**config.mk**
```make
export PLATFORM = asap7
export DESIGN_NAME = raster_scheduler_flat
export DESIGN_NICKNAME = d
export VERILOG_FILES = /design/src/rtl/raster_scheduler_if.sv /design/src/rtl/raster_scheduler.sv /design/src/flat_wrapper.sv
export SDC_FILE = /design/constraint.sdc
export NUM_CORES = 1
export LEC_CHECK = 0
export BUFFER_PORTS_ARGS = -buffer_cell BUFx4_ASAP7_75t_R
export CELL_PAD_IN_SITES_DETAIL_PLACEMENT = 0
export CELL_PAD_IN_SITES_GLOBAL_PLACEMENT = 1
export CORE_UTILIZATION = 40
export CORNER = TC
export CTS_BUF_LIST = BUFx8_ASAP7_75t_R
export CTS_CLUSTER_SIZE = 8
export DETAILED_ROUTE_END_ITERATION = 12
export PLACE_DENSITY_LB_ADDON = 0.1
export SETUP_SLACK_MARGIN = 20.0
export SLEW_MARGIN = 5
export SYNTH_ARGS = -nofsm -noshare
export SYNTH_HDL_FRONTEND = slang
export SYNTH_SLANG_ARGS = --single-unit
```
**constraint.sdc**
```tcl
# times in ps, capacitances in fF
create_clock -name clk -period 389 [get_ports clk]
set_clock_uncertainty 10 [all_clocks]
set_input_delay 77.8 -clock clk [delete_from_list [all_inputs] [get_ports clk]]
set_output_delay 77.8 -clock clk [all_outputs]
set_load 2 [all_outputs]
```
**src/rtl/raster_scheduler_if.sv**
```systemverilog
`default_nettype none
// ============================================================================
// Module   : raster_scheduler_if
// Brief    : Descriptor intake, rasterizer handshake and frame-buffer write bus.
// Revision : 1.0
// ============================================================================
interface raster_scheduler_if #(
  parameter int DESC_W = 230,
  parameter int ADDR_W = 17
);
  logic              tri_valid;
  logic [DESC_W-1:0] tri_desc;
  logic              tri_ready;
  logic [DESC_W-1:0] cur_desc;
  logic              rasterizer_start;
  logic              rasterizer_done;
  logic              ras_we;
  logic [7:0]        ras_din;
  logic [ADDR_W-1:0] ras_addr;
  logic              fb_we;
  logic [7:0]        fb_din;
  logic [ADDR_W-1:0] fb_addr;

  // master: CPU / rasterizer / frame-buffer side; slave: the scheduler itself
  modport master (
    output tri_valid, tri_desc, rasterizer_done, ras_we, ras_din, ras_addr,
    input  tri_ready, cur_desc, rasterizer_start, fb_we, fb_din, fb_addr
  );

  modport slave (
    input  tri_valid, tri_desc, rasterizer_done, ras_we, ras_din, ras_addr,
    output tri_ready, cur_desc, rasterizer_start, fb_we, fb_din, fb_addr
  );
endinterface
`default_nettype wire

```
**src/rtl/raster_scheduler.sv**
```systemverilog
`default_nettype none
// ============================================================================
// Module   : raster_scheduler
// Brief    : Per-frame sequencer: descriptor FIFO, frame-buffer clear, triangle
//            dispatch to the rasterizer and frame-buffer write-port mux.
// Revision : 1.0
// ============================================================================
module raster_scheduler #(
  parameter int DESC_W    = 230,
  parameter int DEPTH     = 4,
  parameter int FB_PIXELS = 76800,
  parameter int ADDR_W    = 17
) (
  input  logic              clk,
  input  logic              rst,
  raster_scheduler_if.slave bus,
  input  logic              frame_start,
  input  logic              frame_end,
  input  logic              clear_en,
  input  logic [7:0]        clear_color,
  output logic              busy,
  output logic              frame_done,
  output logic [15:0]       tri_count
);

  localparam int                c_PTR_W     = $clog2(DEPTH);
  localparam logic [c_PTR_W-1:0] c_PTR_ONE  = 1;
  localparam logic [c_PTR_W:0]  c_CNT_ONE   = 1;
  localparam logic [c_PTR_W:0]  c_CNT_FULL  = DEPTH[c_PTR_W:0];
  localparam logic [ADDR_W-1:0] c_ADDR_ONE  = 1;
  localparam logic [ADDR_W-1:0] c_LAST_ADDR = ADDR_W'(FB_PIXELS - 1);

  localparam logic [2:0] c_IDLE     = 3'd0;
  localparam logic [2:0] c_CLEAR    = 3'd1;
  localparam logic [2:0] c_WAIT_TRI = 3'd2;
  localparam logic [2:0] c_START    = 3'd3;
  localparam logic [2:0] c_RASTER   = 3'd4;
  localparam logic [2:0] c_DONE     = 3'd5;

  logic [2:0]         r_state;
  logic [2:0]         w_next_state;
  logic [DESC_W-1:0]  r_mem [DEPTH];
  logic [c_PTR_W-1:0] r_wr_ptr;
  logic [c_PTR_W-1:0] r_rd_ptr;
  logic [c_PTR_W:0]   r_count;
  logic [DESC_W-1:0]  r_cur_desc;
  logic               r_start;
  logic               r_end_seen;
  logic [15:0]        r_tri_count;
  logic [ADDR_W-1:0]  r_clr_addr;
  logic [7:0]         r_clr_color;
  logic [ADDR_W-1:0]  r_hold_addr;
  logic [7:0]         r_hold_din;

  logic               w_push;
  logic               w_pop;
  logic               w_frame_go;
  logic               w_fb_we;
  logic [ADDR_W-1:0]  w_fb_addr;
  logic [7:0]         w_fb_din;

  assign w_push     = bus.tri_valid && bus.tri_ready;
  assign w_pop      = (r_state == c_WAIT_TRI) && (r_count != '0);
  assign w_frame_go = (r_state == c_IDLE) && frame_start;

  // State register
  always_ff @(posedge clk or negedge rst) begin
    if (!rst) r_state <= c_IDLE;
    else      r_state <= w_next_state;
  end

  // Next-state logic
  always_comb begin
    w_next_state = r_state;
    case (r_state)
      c_IDLE:     if (frame_start) w_next_state = clear_en ? c_CLEAR : c_WAIT_TRI;
      c_CLEAR:    if (r_clr_addr == c_LAST_ADDR) w_next_state = c_WAIT_TRI;
      c_WAIT_TRI: begin
        if (r_count != '0)                 w_next_state = c_START;
        else if (r_end_seen || frame_end)  w_next_state = c_DONE;
      end
      c_START:    w_next_state = c_RASTER;
      c_RASTER:   if (bus.rasterizer_done) w_next_state = c_WAIT_TRI;
      c_DONE:     w_next_state = c_IDLE;
      default:    w_next_state = c_IDLE;
    endcase
  end

  // Output logic: the frame-buffer port holds its last address/data when idle
  always_comb begin
    w_fb_we    = 1'b0;
    w_fb_addr  = r_hold_addr;
    w_fb_din   = r_hold_din;
    busy       = (r_state != c_IDLE);
    frame_done = (r_state == c_DONE);
    case (r_state)
      c_CLEAR: begin
        w_fb_we   = 1'b1;
        w_fb_addr = r_clr_addr;
        w_fb_din  = r_clr_color;
      end
      c_RASTER: begin
        w_fb_we   = bus.ras_we;
        w_fb_addr = bus.ras_addr;
        w_fb_din  = bus.ras_din;
      end
      default: ;
    endcase
  end

  // Storage array carries no reset; validity is tracked by r_count alone
  always_ff @(posedge clk) begin
    if (w_push) r_mem[r_wr_ptr] <= bus.tri_desc;
  end

  always_ff @(posedge clk or negedge rst) begin
    if (!rst) begin
      r_wr_ptr    <= '0;
      r_rd_ptr    <= '0;
      r_count     <= '0;
      r_cur_desc  <= '0;
      r_start     <= 1'b0;
      r_end_seen  <= 1'b0;
      r_tri_count <= '0;
      r_clr_addr  <= '0;
      r_clr_color <= '0;
      r_hold_addr <= '0;
      r_hold_din  <= '0;
    end else begin
      if (w_push) r_wr_ptr <= r_wr_ptr + c_PTR_ONE;
      if (w_pop) begin
        r_rd_ptr   <= r_rd_ptr + c_PTR_ONE;
        r_cur_desc <= r_mem[r_rd_ptr];
      end
      case ({w_push, w_pop})
        2'b10:   r_count <= r_count + c_CNT_ONE;
        2'b01:   r_count <= r_count - c_CNT_ONE;
        default: ;
      endcase

      // Start is registered so it lands on the first RASTER cycle
      r_start <= (r_state == c_START);

      if (w_frame_go) begin
        r_end_seen  <= 1'b0;
        r_tri_count <= '0;
        r_clr_addr  <= '0;
        r_clr_color <= clear_color;
      end else if (frame_end && (r_state != c_IDLE)) begin
        r_end_seen <= 1'b1;
      end

      if (r_state == c_CLEAR) r_clr_addr <= r_clr_addr + c_ADDR_ONE;

      if ((r_state == c_RASTER) && bus.rasterizer_done && (r_tri_count != 16'hFFFF))
        r_tri_count <= r_tri_count + 16'd1;

      if ((r_state == c_CLEAR) || (r_state == c_RASTER)) begin
        r_hold_addr <= w_fb_addr;
        r_hold_din  <= w_fb_din;
      end
    end
  end

  assign bus.tri_ready        = (r_count != c_CNT_FULL);
  assign bus.cur_desc         = r_cur_desc;
  assign bus.rasterizer_start = r_start;
  assign bus.fb_we            = w_fb_we;
  assign bus.fb_addr          = w_fb_addr;
  assign bus.fb_din           = w_fb_din;
  assign tri_count            = r_tri_count;

endmodule
`default_nettype wire

```
**src/flat_wrapper.sv**
```systemverilog
// flat-port wrapper written by rule: the top's interface ports become plain ports
module raster_scheduler_flat 
#(
  parameter int DESC_W    = 230,
  parameter int DEPTH     = 4,
  parameter int FB_PIXELS = 76800,
  parameter int ADDR_W    = 17
)
  (clk, rst, frame_start, frame_end, clear_en, clear_color, busy, frame_done, tri_count, bus_tri_valid, bus_tri_desc, bus_rasterizer_done, bus_ras_we, bus_ras_din, bus_ras_addr, bus_tri_ready, bus_cur_desc, bus_rasterizer_start, bus_fb_we, bus_fb_din, bus_fb_addr);
  raster_scheduler_if #(.DESC_W(DESC_W), .ADDR_W(ADDR_W)) bus_i ();
  input  logic clk;
  input  logic rst;
  input  logic frame_start;
  input  logic frame_end;
  input  logic clear_en;
  input  logic [7:0] clear_color;
  output logic busy;
  output logic frame_done;
  output logic [15:0] tri_count;
  input wire logic [$bits(bus_i.tri_valid)-1:0] bus_tri_valid;
  input wire logic [$bits(bus_i.tri_desc)-1:0] bus_tri_desc;
  input wire logic [$bits(bus_i.rasterizer_done)-1:0] bus_rasterizer_done;
  input wire logic [$bits(bus_i.ras_we)-1:0] bus_ras_we;
  input wire logic [$bits(bus_i.ras_din)-1:0] bus_ras_din;
  input wire logic [$bits(bus_i.ras_addr)-1:0] bus_ras_addr;
  output wire logic [$bits(bus_i.tri_ready)-1:0] bus_tri_ready;
  output wire logic [$bits(bus_i.cur_desc)-1:0] bus_cur_desc;
  output wire logic [$bits(bus_i.rasterizer_start)-1:0] bus_rasterizer_start;
  output wire logic [$bits(bus_i.fb_we)-1:0] bus_fb_we;
  output wire logic [$bits(bus_i.fb_din)-1:0] bus_fb_din;
  output wire logic [$bits(bus_i.fb_addr)-1:0] bus_fb_addr;
  assign bus_i.tri_valid = bus_tri_valid;
  assign bus_i.tri_desc = bus_tri_desc;
  assign bus_i.rasterizer_done = bus_rasterizer_done;
  assign bus_i.ras_we = bus_ras_we;
  assign bus_i.ras_din = bus_ras_din;
  assign bus_i.ras_addr = bus_ras_addr;
  assign bus_tri_ready = bus_i.tri_ready;
  assign bus_cur_desc = bus_i.cur_desc;
  assign bus_rasterizer_start = bus_i.rasterizer_start;
  assign bus_fb_we = bus_i.fb_we;
  assign bus_fb_din = bus_i.fb_din;
  assign bus_fb_addr = bus_i.fb_addr;
  raster_scheduler #(.DESC_W(DESC_W), .DEPTH(DEPTH), .FB_PIXELS(FB_PIXELS), .ADDR_W(ADDR_W)) u_core (.clk(clk), .rst(rst), .bus(bus_i), .frame_start(frame_start), .frame_end(frame_end), .clear_en(clear_en), .clear_color(clear_color), .busy(busy), .frame_done(frame_done), .tri_count(tri_count));
endmodule
```
* Word-level counts from Yosys, hierarchy flattened *
Memories as Yosys holds them, arrays and structs flattened. A register that Yosys moved wholly into a read port is not among the register bits.
Index checks and enable logic that the tools add are counted.
W data, S select, Z words.

storage, ports and cells
  register bits = 78
  memory bits (writable) = 920
  word-level logic and storage cells = 68
  memories kept = 1

memory list
  name          words  bits a word  rd ports  clocked after memory_dff  wr ports  line                    source
  u_core.r_mem  4      230          1         1                         1         raster_scheduler.sv:42  logic [DESC_W-1:0] r_mem [DEPTH];

operators by class
  add/subtract/negate cells = 6
  eq/ne operators = 14
  mux-type cells = 19
  reduce and logical (&&, ||, !) cells = 17

operators by type and width
  operator                 number
  $mux W17                 2
  $pmux W17 S2             1
  $mux W16                 2
  $add A17 B1 Y17 const B  1
  $eq A17 B17 Y1 const B   1
  $add A16 B1 Y16 const B  1
  $ne A16 B16 Y1 const B   1
  $pmux W8 S2              1
  $mux W3                  5
  $pmux W3 S5              1
  $reduce_bool A2 Y1       4
  $eq A3 B2 Y1 const B     2
  $eq A3 B3 Y1 const B     2
  $logic_and A1 B1 Y1      6
  $ne A3 B3 Y1 const B     2
  $pmux W3 S2              1
  $reduce_bool A3 Y1       2
  $add A2 B1 Y2 const B    2
  $mux W1                  4
  $ne A2 B2 Y1 const B     2
  $reduce_and A4 Y1        1
  $add A3 B1 Y3 const B    1
  $eq A3 B1 Y1 const B     1
  $logic_not A3 Y1         1
  8 further kinds          9

* Longest topological paths before layout *
Gate-level depths: netlist of run 1.

  depth in word-level cells = 4
  mapped depth = 9

* Worst setup path after synthesis of run 1 *
OpenSTA, ideal clock, no wires.

  path kind = register to output
  start point = register u_core.r_state[0]
  end point = output port bus_fb_addr[15]
  arrival = 290.9 ps
  slack = 10.3 ps
  cell stages (with the launch flop) = 9
  cells stage by stage = DFFASRHQNx1 -> BUFx3 -> INVx1 -> AND3x1 -> OR2x2 -> BUFx3 -> BUFx3 -> NOR2x1 -> AO221x1

on the way
  cells in the longest elaborated chain, start to end = 2
  elaborated cells between the ends (all ways) = 3

RTL lines
  element                                       line                    source
  start, declared                               raster_scheduler.sv:40  logic [2:0] r_state;
  start signal, assigned                        raster_scheduler.sv:68  if (!rst) r_state <= c_IDLE;
  start signal, assigned                        raster_scheduler.sv:69  else r_state <= w_next_state;
  $eq A3 B3 Y1 or $eq A3 B1 Y1 (tied branches)  raster_scheduler.sv:96  case (r_state)
  $pmux W17 S2 (*)                              raster_scheduler.sv:96
  end, declared                                 flat_wrapper.sv:31      output wire logic [$bits(bus_i.fb_addr)-1:0] bus_fb_addr;

Mark *: on every way between the ends. The rest lies on a longest branch, timed or not.

* Worst setup path after layout of run 1 *
  start point = register u_core.r_state[2]
  end point = output port bus_fb_din[2]

on the way
  cells in the longest elaborated chain, start to end = 2
  elaborated cells between the ends (all ways) = 3

RTL lines
  element                                       line                    source
  $eq A3 B3 Y1 or $eq A3 B1 Y1 (tied branches)  raster_scheduler.sv:96
  $pmux W8 S2 (*)                               raster_scheduler.sv:96
  end, declared                                 flat_wrapper.sv:30      output wire logic [$bits(bus_i.fb_din)-1:0] bus_fb_din;

Marks and branches as above.

==> metrics.cfg, run 1 <==
[timing]
hold_viol = 0
post-route-period-util = 1.14
finalSetupViolations = 26
slew_viol_final = 0
fmax_mhz = 2260
period_needed_ps = 443
tightest_slew_ps = 179
rsz0062_at_grt = yes
setup-tns-final_ps = -1278
whs_ps = 21.8
layout_setup_ws_ps = -54.2
max-slew-margin-rel = 0.440

[worst_setup_path]
crit_fanout = 5
required_ps = 301
cp-start-kind = register
ff2ff_path_depth = 5
slowest_delay_ps = 65
worstSetupPathDepth = 7
cp_data_arrival_time_ps = 355
cp_cell_sequence = INVx1, AND3x2, OR2x6, BUFx6f, NOR2x1, AO221x1, BUFx4
reg2reg_slack_ps = 26
cpMaxStageDelayCell = DFFASRHQNx1
critPathKind = reg2out
path_buf_inv = 3
cpLargestDelayFamily = simple AND/OR/NAND/NOR gates
critPathCaptureType = output port

[layout]
nNetsFinal = 7225
final_cell_area_um2 = 924
fillCellCount = 10100
instances_no_fill = 7488
areaGrowthSynthToFinish_pct = 20.0
layout-drive-gt1-share = 0.276
diodes = 0

[power]
ir_drop_mv = 6.20
p_per_area_nw_per_um2 = 21500
p_leak_nw = 726

[drt]
vias_per_cell = 7.24
drc = 0
wl_per_cell_um = 2.53
detail_route.wirelength_um = 19000
firstDrtPassIters = 5
dr.first_iter.drc_count = 1175
postRouteAntennaNets = 0
vias = 54200

[synth]
synth_flop_cell = DFFHQNx1
yosysUniqueCellTypes = 29
post-synth-top-count-cell = AO21x1
ys_seq_elements = 1228
ys_top_cells_by_area = DFFHQNx1 35%, DFFASRHQNx1 15%, AO21x1 11%, NOR2x1 11%, NAND2x1 5.0%
netlist.area_leader.share = 0.348
syn_avg_cell_area_um2 = 0.137
synthSimpleGateAreaFrac = 0.219
yosysTopAreaCell = DFFHQNx1
syn_inst = 5613
synth_compound_area_frac = 0.212
syn_area_um2 = 770
synth_comb_area_leader = simple AND/OR/NAND/NOR gates
synth_commonest_cells = 973 x AO21x1, 964 x NOR2x1, 920 x DFFHQNx1
yosysSeqAreaShare = 0.500
synth_xor_area_frac = 0.00187
ys.warnings.count = 1
async_flop_share = 0.251
yosys.area_share.adder = 0

[status]
violations = negative setup slack
status = complete, but fails checks

[global_routing]
grt_use_total = 0.106
grt-ovfl-total = 0
grt_first_pass_wirelength_um = 28400
grt_pass1_vias = 49400
grt_max_degree = 76

[clocking]
cts_tree = built
root_buffer = BUFx8
numCtsBuffers = 171
clk_latency_ps = 113
ctsHtreeMaxLevel = 4
cts.sinks = 1228
clk_pin_slew_ps = 14
clock_path_buffers = 3

[place]
dp.cells = 6630
placed_area_um2 = 843
hpwl_um = 12100
gp_congestion = 0.552
dp_slack_ps = 34.6
numPortBuffers = 546

[die]
fp-row-count = 162
die_w_um = 45.9
dieArea_um2 = 2100
die_h_um = 45.9
core_region_area_um2 = 1920
initial_core_util = 0.402
io-pin-count = 547

[worst_hold_path]
hp-class = in2reg
holdPathStages = 4

[flow_run]
maxCapViolCount = 0

-- per-layer routing --
layer,share of wire,GRT usage,routed length (µm)
M2,0.43,0.264,8110
M3,0.46,0.204,8640
M4,0.082,0.0287,1560
M5,0.034,0.0260,646
M6,0.00016,0,3
M7,0,0,0
-- metrics by stage --
| stage | util | power, mW |
|---|---|---|
| 2_1_floorplan | - | 15.1 |
| 4_1_cts | 0.482 | 20.0 |
| 5_1_grt | 0.482 | 20.7 |
| 3_3_place_gp | 0.440 | 16.8 |
| 6_report | 0.482 | 19.9 |
| 3_5_place_dp | 0.440 | 16.9 |
-- worst paths after layout --
check / to / start
min: u_core.tri_count[13] / frame_start
max reg2reg: u_core.bus.cur_desc[71] / u_core.r_rd_ptr[1]
max: bus_fb_din[2] / u_core.r_state[2]
max in group asynchronous: u_core.bus.cur_desc[0] / rst
min reg2reg: u_core.r_clr_addr[8] / u_core.r_clr_addr[8]
min in group asynchronous: u_core.r_hold_addr[1] / rst
-- report_power, final --
part	leakage (nW)	internal [mW]	switching [mW]
Combinational	417	4.45	4.22
Clock	45.8	1.57	1.40
Sequential	264	7.01	1.25
-- cell usage in the layout (no fill, tap or decap), drive strengths merged, types with 2 or more instances in the layout --
| master | instances |
|---|---|
| XNOR2 | 9 |
| DFFHQN | 920 |
| OR5 | 6 |
| OR4 | 11 |
| AND4 | 146 |
| INV | 560 |
| OAI21 | 25 |
| OA211 | 158 |
| AOI21 | 162 |
| AND3 | 33 |
| AO221 | 198 |
| AO22 | 2 |
| OA21 | 82 |
| NOR2 | 964 |
| OR2 | 7 |
| DFFASRHQN | 308 |
| AND2 | 186 |
| NAND2 | 442 |
| AO21 | 974 |
| OR3 | 105 |
| BUF | 1471 |
| TIEHI | 308 |
-- worst reg2reg max path, stage delays in order, from the launching register on --
cell and delay (ps):
DFFASRHQNx1 72, INVx4 37, BUFx24 47, OA211x2 136, OR3x1 31, OA21x2 19
-- final cells by class --
| cell class | count | area (µm²) | share of cell area |
|---|---|---|---|
| sequential | 1228 | 385 | 0.417 |
| multi-input combinational | 3514 | 335 | 0.363 |
| timing repair buffer | 1297 | 123 | 0.133 |
| clock buffer | 174 | 30.4 | 0.0329 |
| inverter | 434 | 19.1 | 0.0207 |
| tie | 308 | 13.5 | 0.0146 |
| tap | 406 | 11.8 | 0.0128 |
| clock inverter | 127 | 6.33 | 0.00685 |
-- logic make-up after synthesis --
family | count (synthesis)
compound gates | 1603
xor+xnor | 9
buf+inv | 870
flops | 1228
other cells | 1
simple gates | 1902
-- state kept, by name (all words and copies together), names as in the netlist --
signal / cells
u_core.r_mem: 920
u_core.bus.cur_desc: 230
u_core.r_clr_addr: 17
u_core.r_hold_addr: 17
u_core.tri_count: 16
u_core.r_clr_color: 8
u_core.r_hold_din: 8
u_core.r_count: 3
u_core.r_state: 3
u_core.r_rd_ptr: 2
u_core.r_wr_ptr: 2
u_core.bus.rasterizer_start: 1
u_core.r_end_seen: 1
-- what timing repair did --
action	CTS	global route
endpoints found under the setup margin	29	37
gates cloned	1	2
pin swaps	4	4
endpoints found under the hold margin	1026	0
hold buffers	542	0
setup buffers	8	4
Power figures use the tool's default switching activity.
==> inputs of run 2 (changes only) <==
- BUFFER_PORTS_ARGS: -buffer_cell BUFx4_ASAP7_75t_R -> default
- DONT_BUFFER_PORTS: default -> 1
==> run 2 against run 1 <==
- the flow still finishes with violations (negative setup slack)
- register-to-register slack worse by 2 ps
- global-route usage is 0.26 points higher
- critical path depth is 1 lower
- sequential power hardly changed
- fmax is 5.2% higher
- via count is 1.8% higher
- critical path type unchanged
- largest cell class unchanged
==> metrics.cfg, run 2 (synthesis gave the netlist of run 1 again) <==
[die]
core_region_area_um2 = 1920  ; unchanged
fp-row-count = 162  ; unchanged
die_w_um = 45.9  ; unchanged
die_h_um = 45.9  ; unchanged
io-pin-count = 547  ; unchanged
initial_core_util = 0.402  ; unchanged
dieArea_um2 = 2100  ; unchanged

[worst_setup_path]
reg2reg_slack_ps = 24  ; -2 ps
required_ps = 301  ; about the same
crit_fanout = 8  ; +3
r2r-end = u_core.bus.cur_desc[187]
cp_cell_sequence = BUFx6f, AND3x4, OR2x6, BUFx12f, NOR2x1, AO221x1
cpLargestDelayFamily = simple AND/OR/NAND/NOR gates
reg2reg_from = u_core.r_state[1]
critPathCaptureType = output port
cpMaxStageDelayCell = DFFASRHQNx1
critPathKind = reg2out
cp_data_arrival_time_ps = 334  ; -22 ps
path_buf_inv = 2  ; -1
slowest_delay_ps = 66  ; about the same
cp-start-kind = register
ff2ff_path_depth = 8  ; +3

[drt]
dr_wl_m3_um = 9080  ; +5.1%
postRouteAntennaNets = 0  ; unchanged
wl_per_cell_um = 2.59  ; +2.1%
detail_route.wirelength_um = 19700  ; +3.7%
firstDrtPassIters = 6  ; +1
wl_m2_um = 8300  ; +2.3%
wl_m4_um = 1700  ; +8.9%
vias_per_cell = 7.26  ; +0.29%
vias = 55200  ; +1.8%
dr.first_iter.drc_count = 1361  ; +16%
drc = 0  ; unchanged

[power]
switching_share = 0.350  ; +0.00433
finalPower_mw = 19.8  ; -0.56%
p_int_mw = 12.9  ; -1.2%
p_leak_nw = 707  ; -2.7%
p_clk_frac = 0.150  ; about the same
p_comb_frac = 0.432  ; -0.004
net-switching-power_mw = 6.92  ; +0.69%
p_per_area_nw_per_um2 = 21600  ; +0.17%
p_seq_frac = 0.418  ; +0.003
ir_drop_mv = 6.74  ; +8.7%

[place]
dp_slack_ps = 44.7  ; +10.1 ps
hpwl_um = 11900  ; -1.4%
dp.cells = 6071  ; -8.4%
numPortBuffers = 0  ; -100%
gp_congestion = 0.544  ; -1.4%

[clocking]
ctsHtreeMaxLevel = 4  ; unchanged
root_buffer = BUFx8
cts.sinks = 1228  ; unchanged
clock_path_buffers = 3  ; unchanged
clk_latency_ps = 115  ; +2 ps
numCtsBuffers = 171  ; unchanged
clk_pin_slew_ps = 14  ; about the same
cts_tree = built

[timing]
layout_setup_ws_ps = -32.4  ; +21.8 ps
rsz0062_at_grt = yes
max-slew-margin-rel = 0.275  ; -0.165
fmax_mhz = 2370  ; +5.2%
finalSetupViolations = 26  ; unchanged
period_needed_ps = 421  ; -21.8 ps
post-route-period-util = 1.08  ; -0.0561
slew_viol_final = 0  ; unchanged
tightest_slew_ps = 232  ; +52.6 ps
whs_ps = 17.5  ; -4.27 ps
hold_viol = 0  ; unchanged

[layout]
instances_no_fill = 7602  ; +1.5%
largest_reg_flops = 920  ; unchanged
top_register = u_core.r_mem
areaGrowthSynthToFinish_pct = 19.1
diodes = 0  ; unchanged
layout-drive-gt1-share = 0.286  ; +0.00966
final_common_cell = BUFx2
post-route-util = 0.479  ; -0.00353
nNetsFinal = 7334  ; +1.5%
layout_common_cells = 1197 x BUFx2, 973 x AO21x1, 951 x NOR2x1, 920 x DFFHQNx1, 552 x INVx1

[flow_run]
maxCapViolCount = 0  ; unchanged

[global_routing]
grt_use_total = 0.109  ; +0.00259
grt-ovfl-total = 0  ; unchanged
grt_max_degree = 128  ; +68%
grt_first_pass_wirelength_um = 29100  ; +2.3%
grt_pass1_vias = 50700  ; +2.7%

[worst_hold_path]
hp-class = in2async

[status]
status = complete, but fails checks
violations = negative setup slack

==> run 2: cell count changes in the layout (fill, tap and decap cells not counted), moves of 3 or more <==
cell     before   now
BUFx4f       23     4
BUFx10       15    18
INVx1       546   552
BUFx4       521     0
NOR2x1      942   951
BUFx2       541  1197
NOR2x2       22    13
BUFx3       101    87
BUFx16f       0     3
BUFx6f       87    83
==> run 2: layer usage <==
layer / GRT usage / vias up / part of all wire
M2: 0.262 / 30700 / 0.42
M1: - / 21300 / -
M7: 0 / - / 0
M5: 0.0231 / 2 / 0.030
M6: 0 / 0 / 0
M4: 0.0343 / 563 / 0.087
M3: 0.214 / 2595 / 0.46
==> run 2: worst max path at each step <==
stage,startpoint,endpoint,slack [ps],cells past startpoint
final,u_core.r_state[2],bus_fb_addr[5],-32,6
after CTS,u_core.r_state[2],bus_fb_din[0],-48,6
after floorplan,u_core.r_state[2],bus_fb_addr[15],18,8
after global routing,u_core.r_state[0],bus_fb_addr[0],-57,5
after detailed placement,u_core.r_state[1],u_core.bus.cur_desc[139],45,6
after global placement,u_core.r_state[1],u_core.bus.cur_desc[0],47,7
==> run 2: area by class of cell <==
class / instances / area (µm²)
Timing Repair Buffer: 1406 / 116
Clock buffer: 172 / 30.1
Multi-Input combinational cell: 3514 / 335
Fill cell: 10100 / 998
Inverter: 434 / 19.1
Tie cell: 308 / 13.5
Sequential cell: 1228 / 385
Tap cell: 406 / 11.8
Clock inverter: 134 / 6.46
==> run 2: power by group through the flow <==
stage / Sequential (mW) / Clock, mW / Combinational (mW)
floorplan: 8.26 / 0 / 6.83
global placement: 8.37 / 0 / 7.70
detailed placement: 8.36 / 0 / 7.74
CTS: 8.27 / 3.02 / 8.55
global route: 8.37 / 3.15 / 9.05
finish: 8.26 / 2.97 / 8.56
==> run 2: timing repair <==
action	CTS	global route
hold endpoints to repair	1090	0
hold buffers	1198	0
cloned	1	7
endpoints found under the setup margin	27	207
pin swaps	2	34
setup buffers	10	9
==> run 2: per-stage QoR <==
stage          TNS (ps)  cell area [µm²]
5_1_grt           -1350              917
4_1_cts           -1171              914
3_5_place_dp          0              787
6_report           -729              917
3_3_place_gp          0              787
2_1_floorplan         0              783
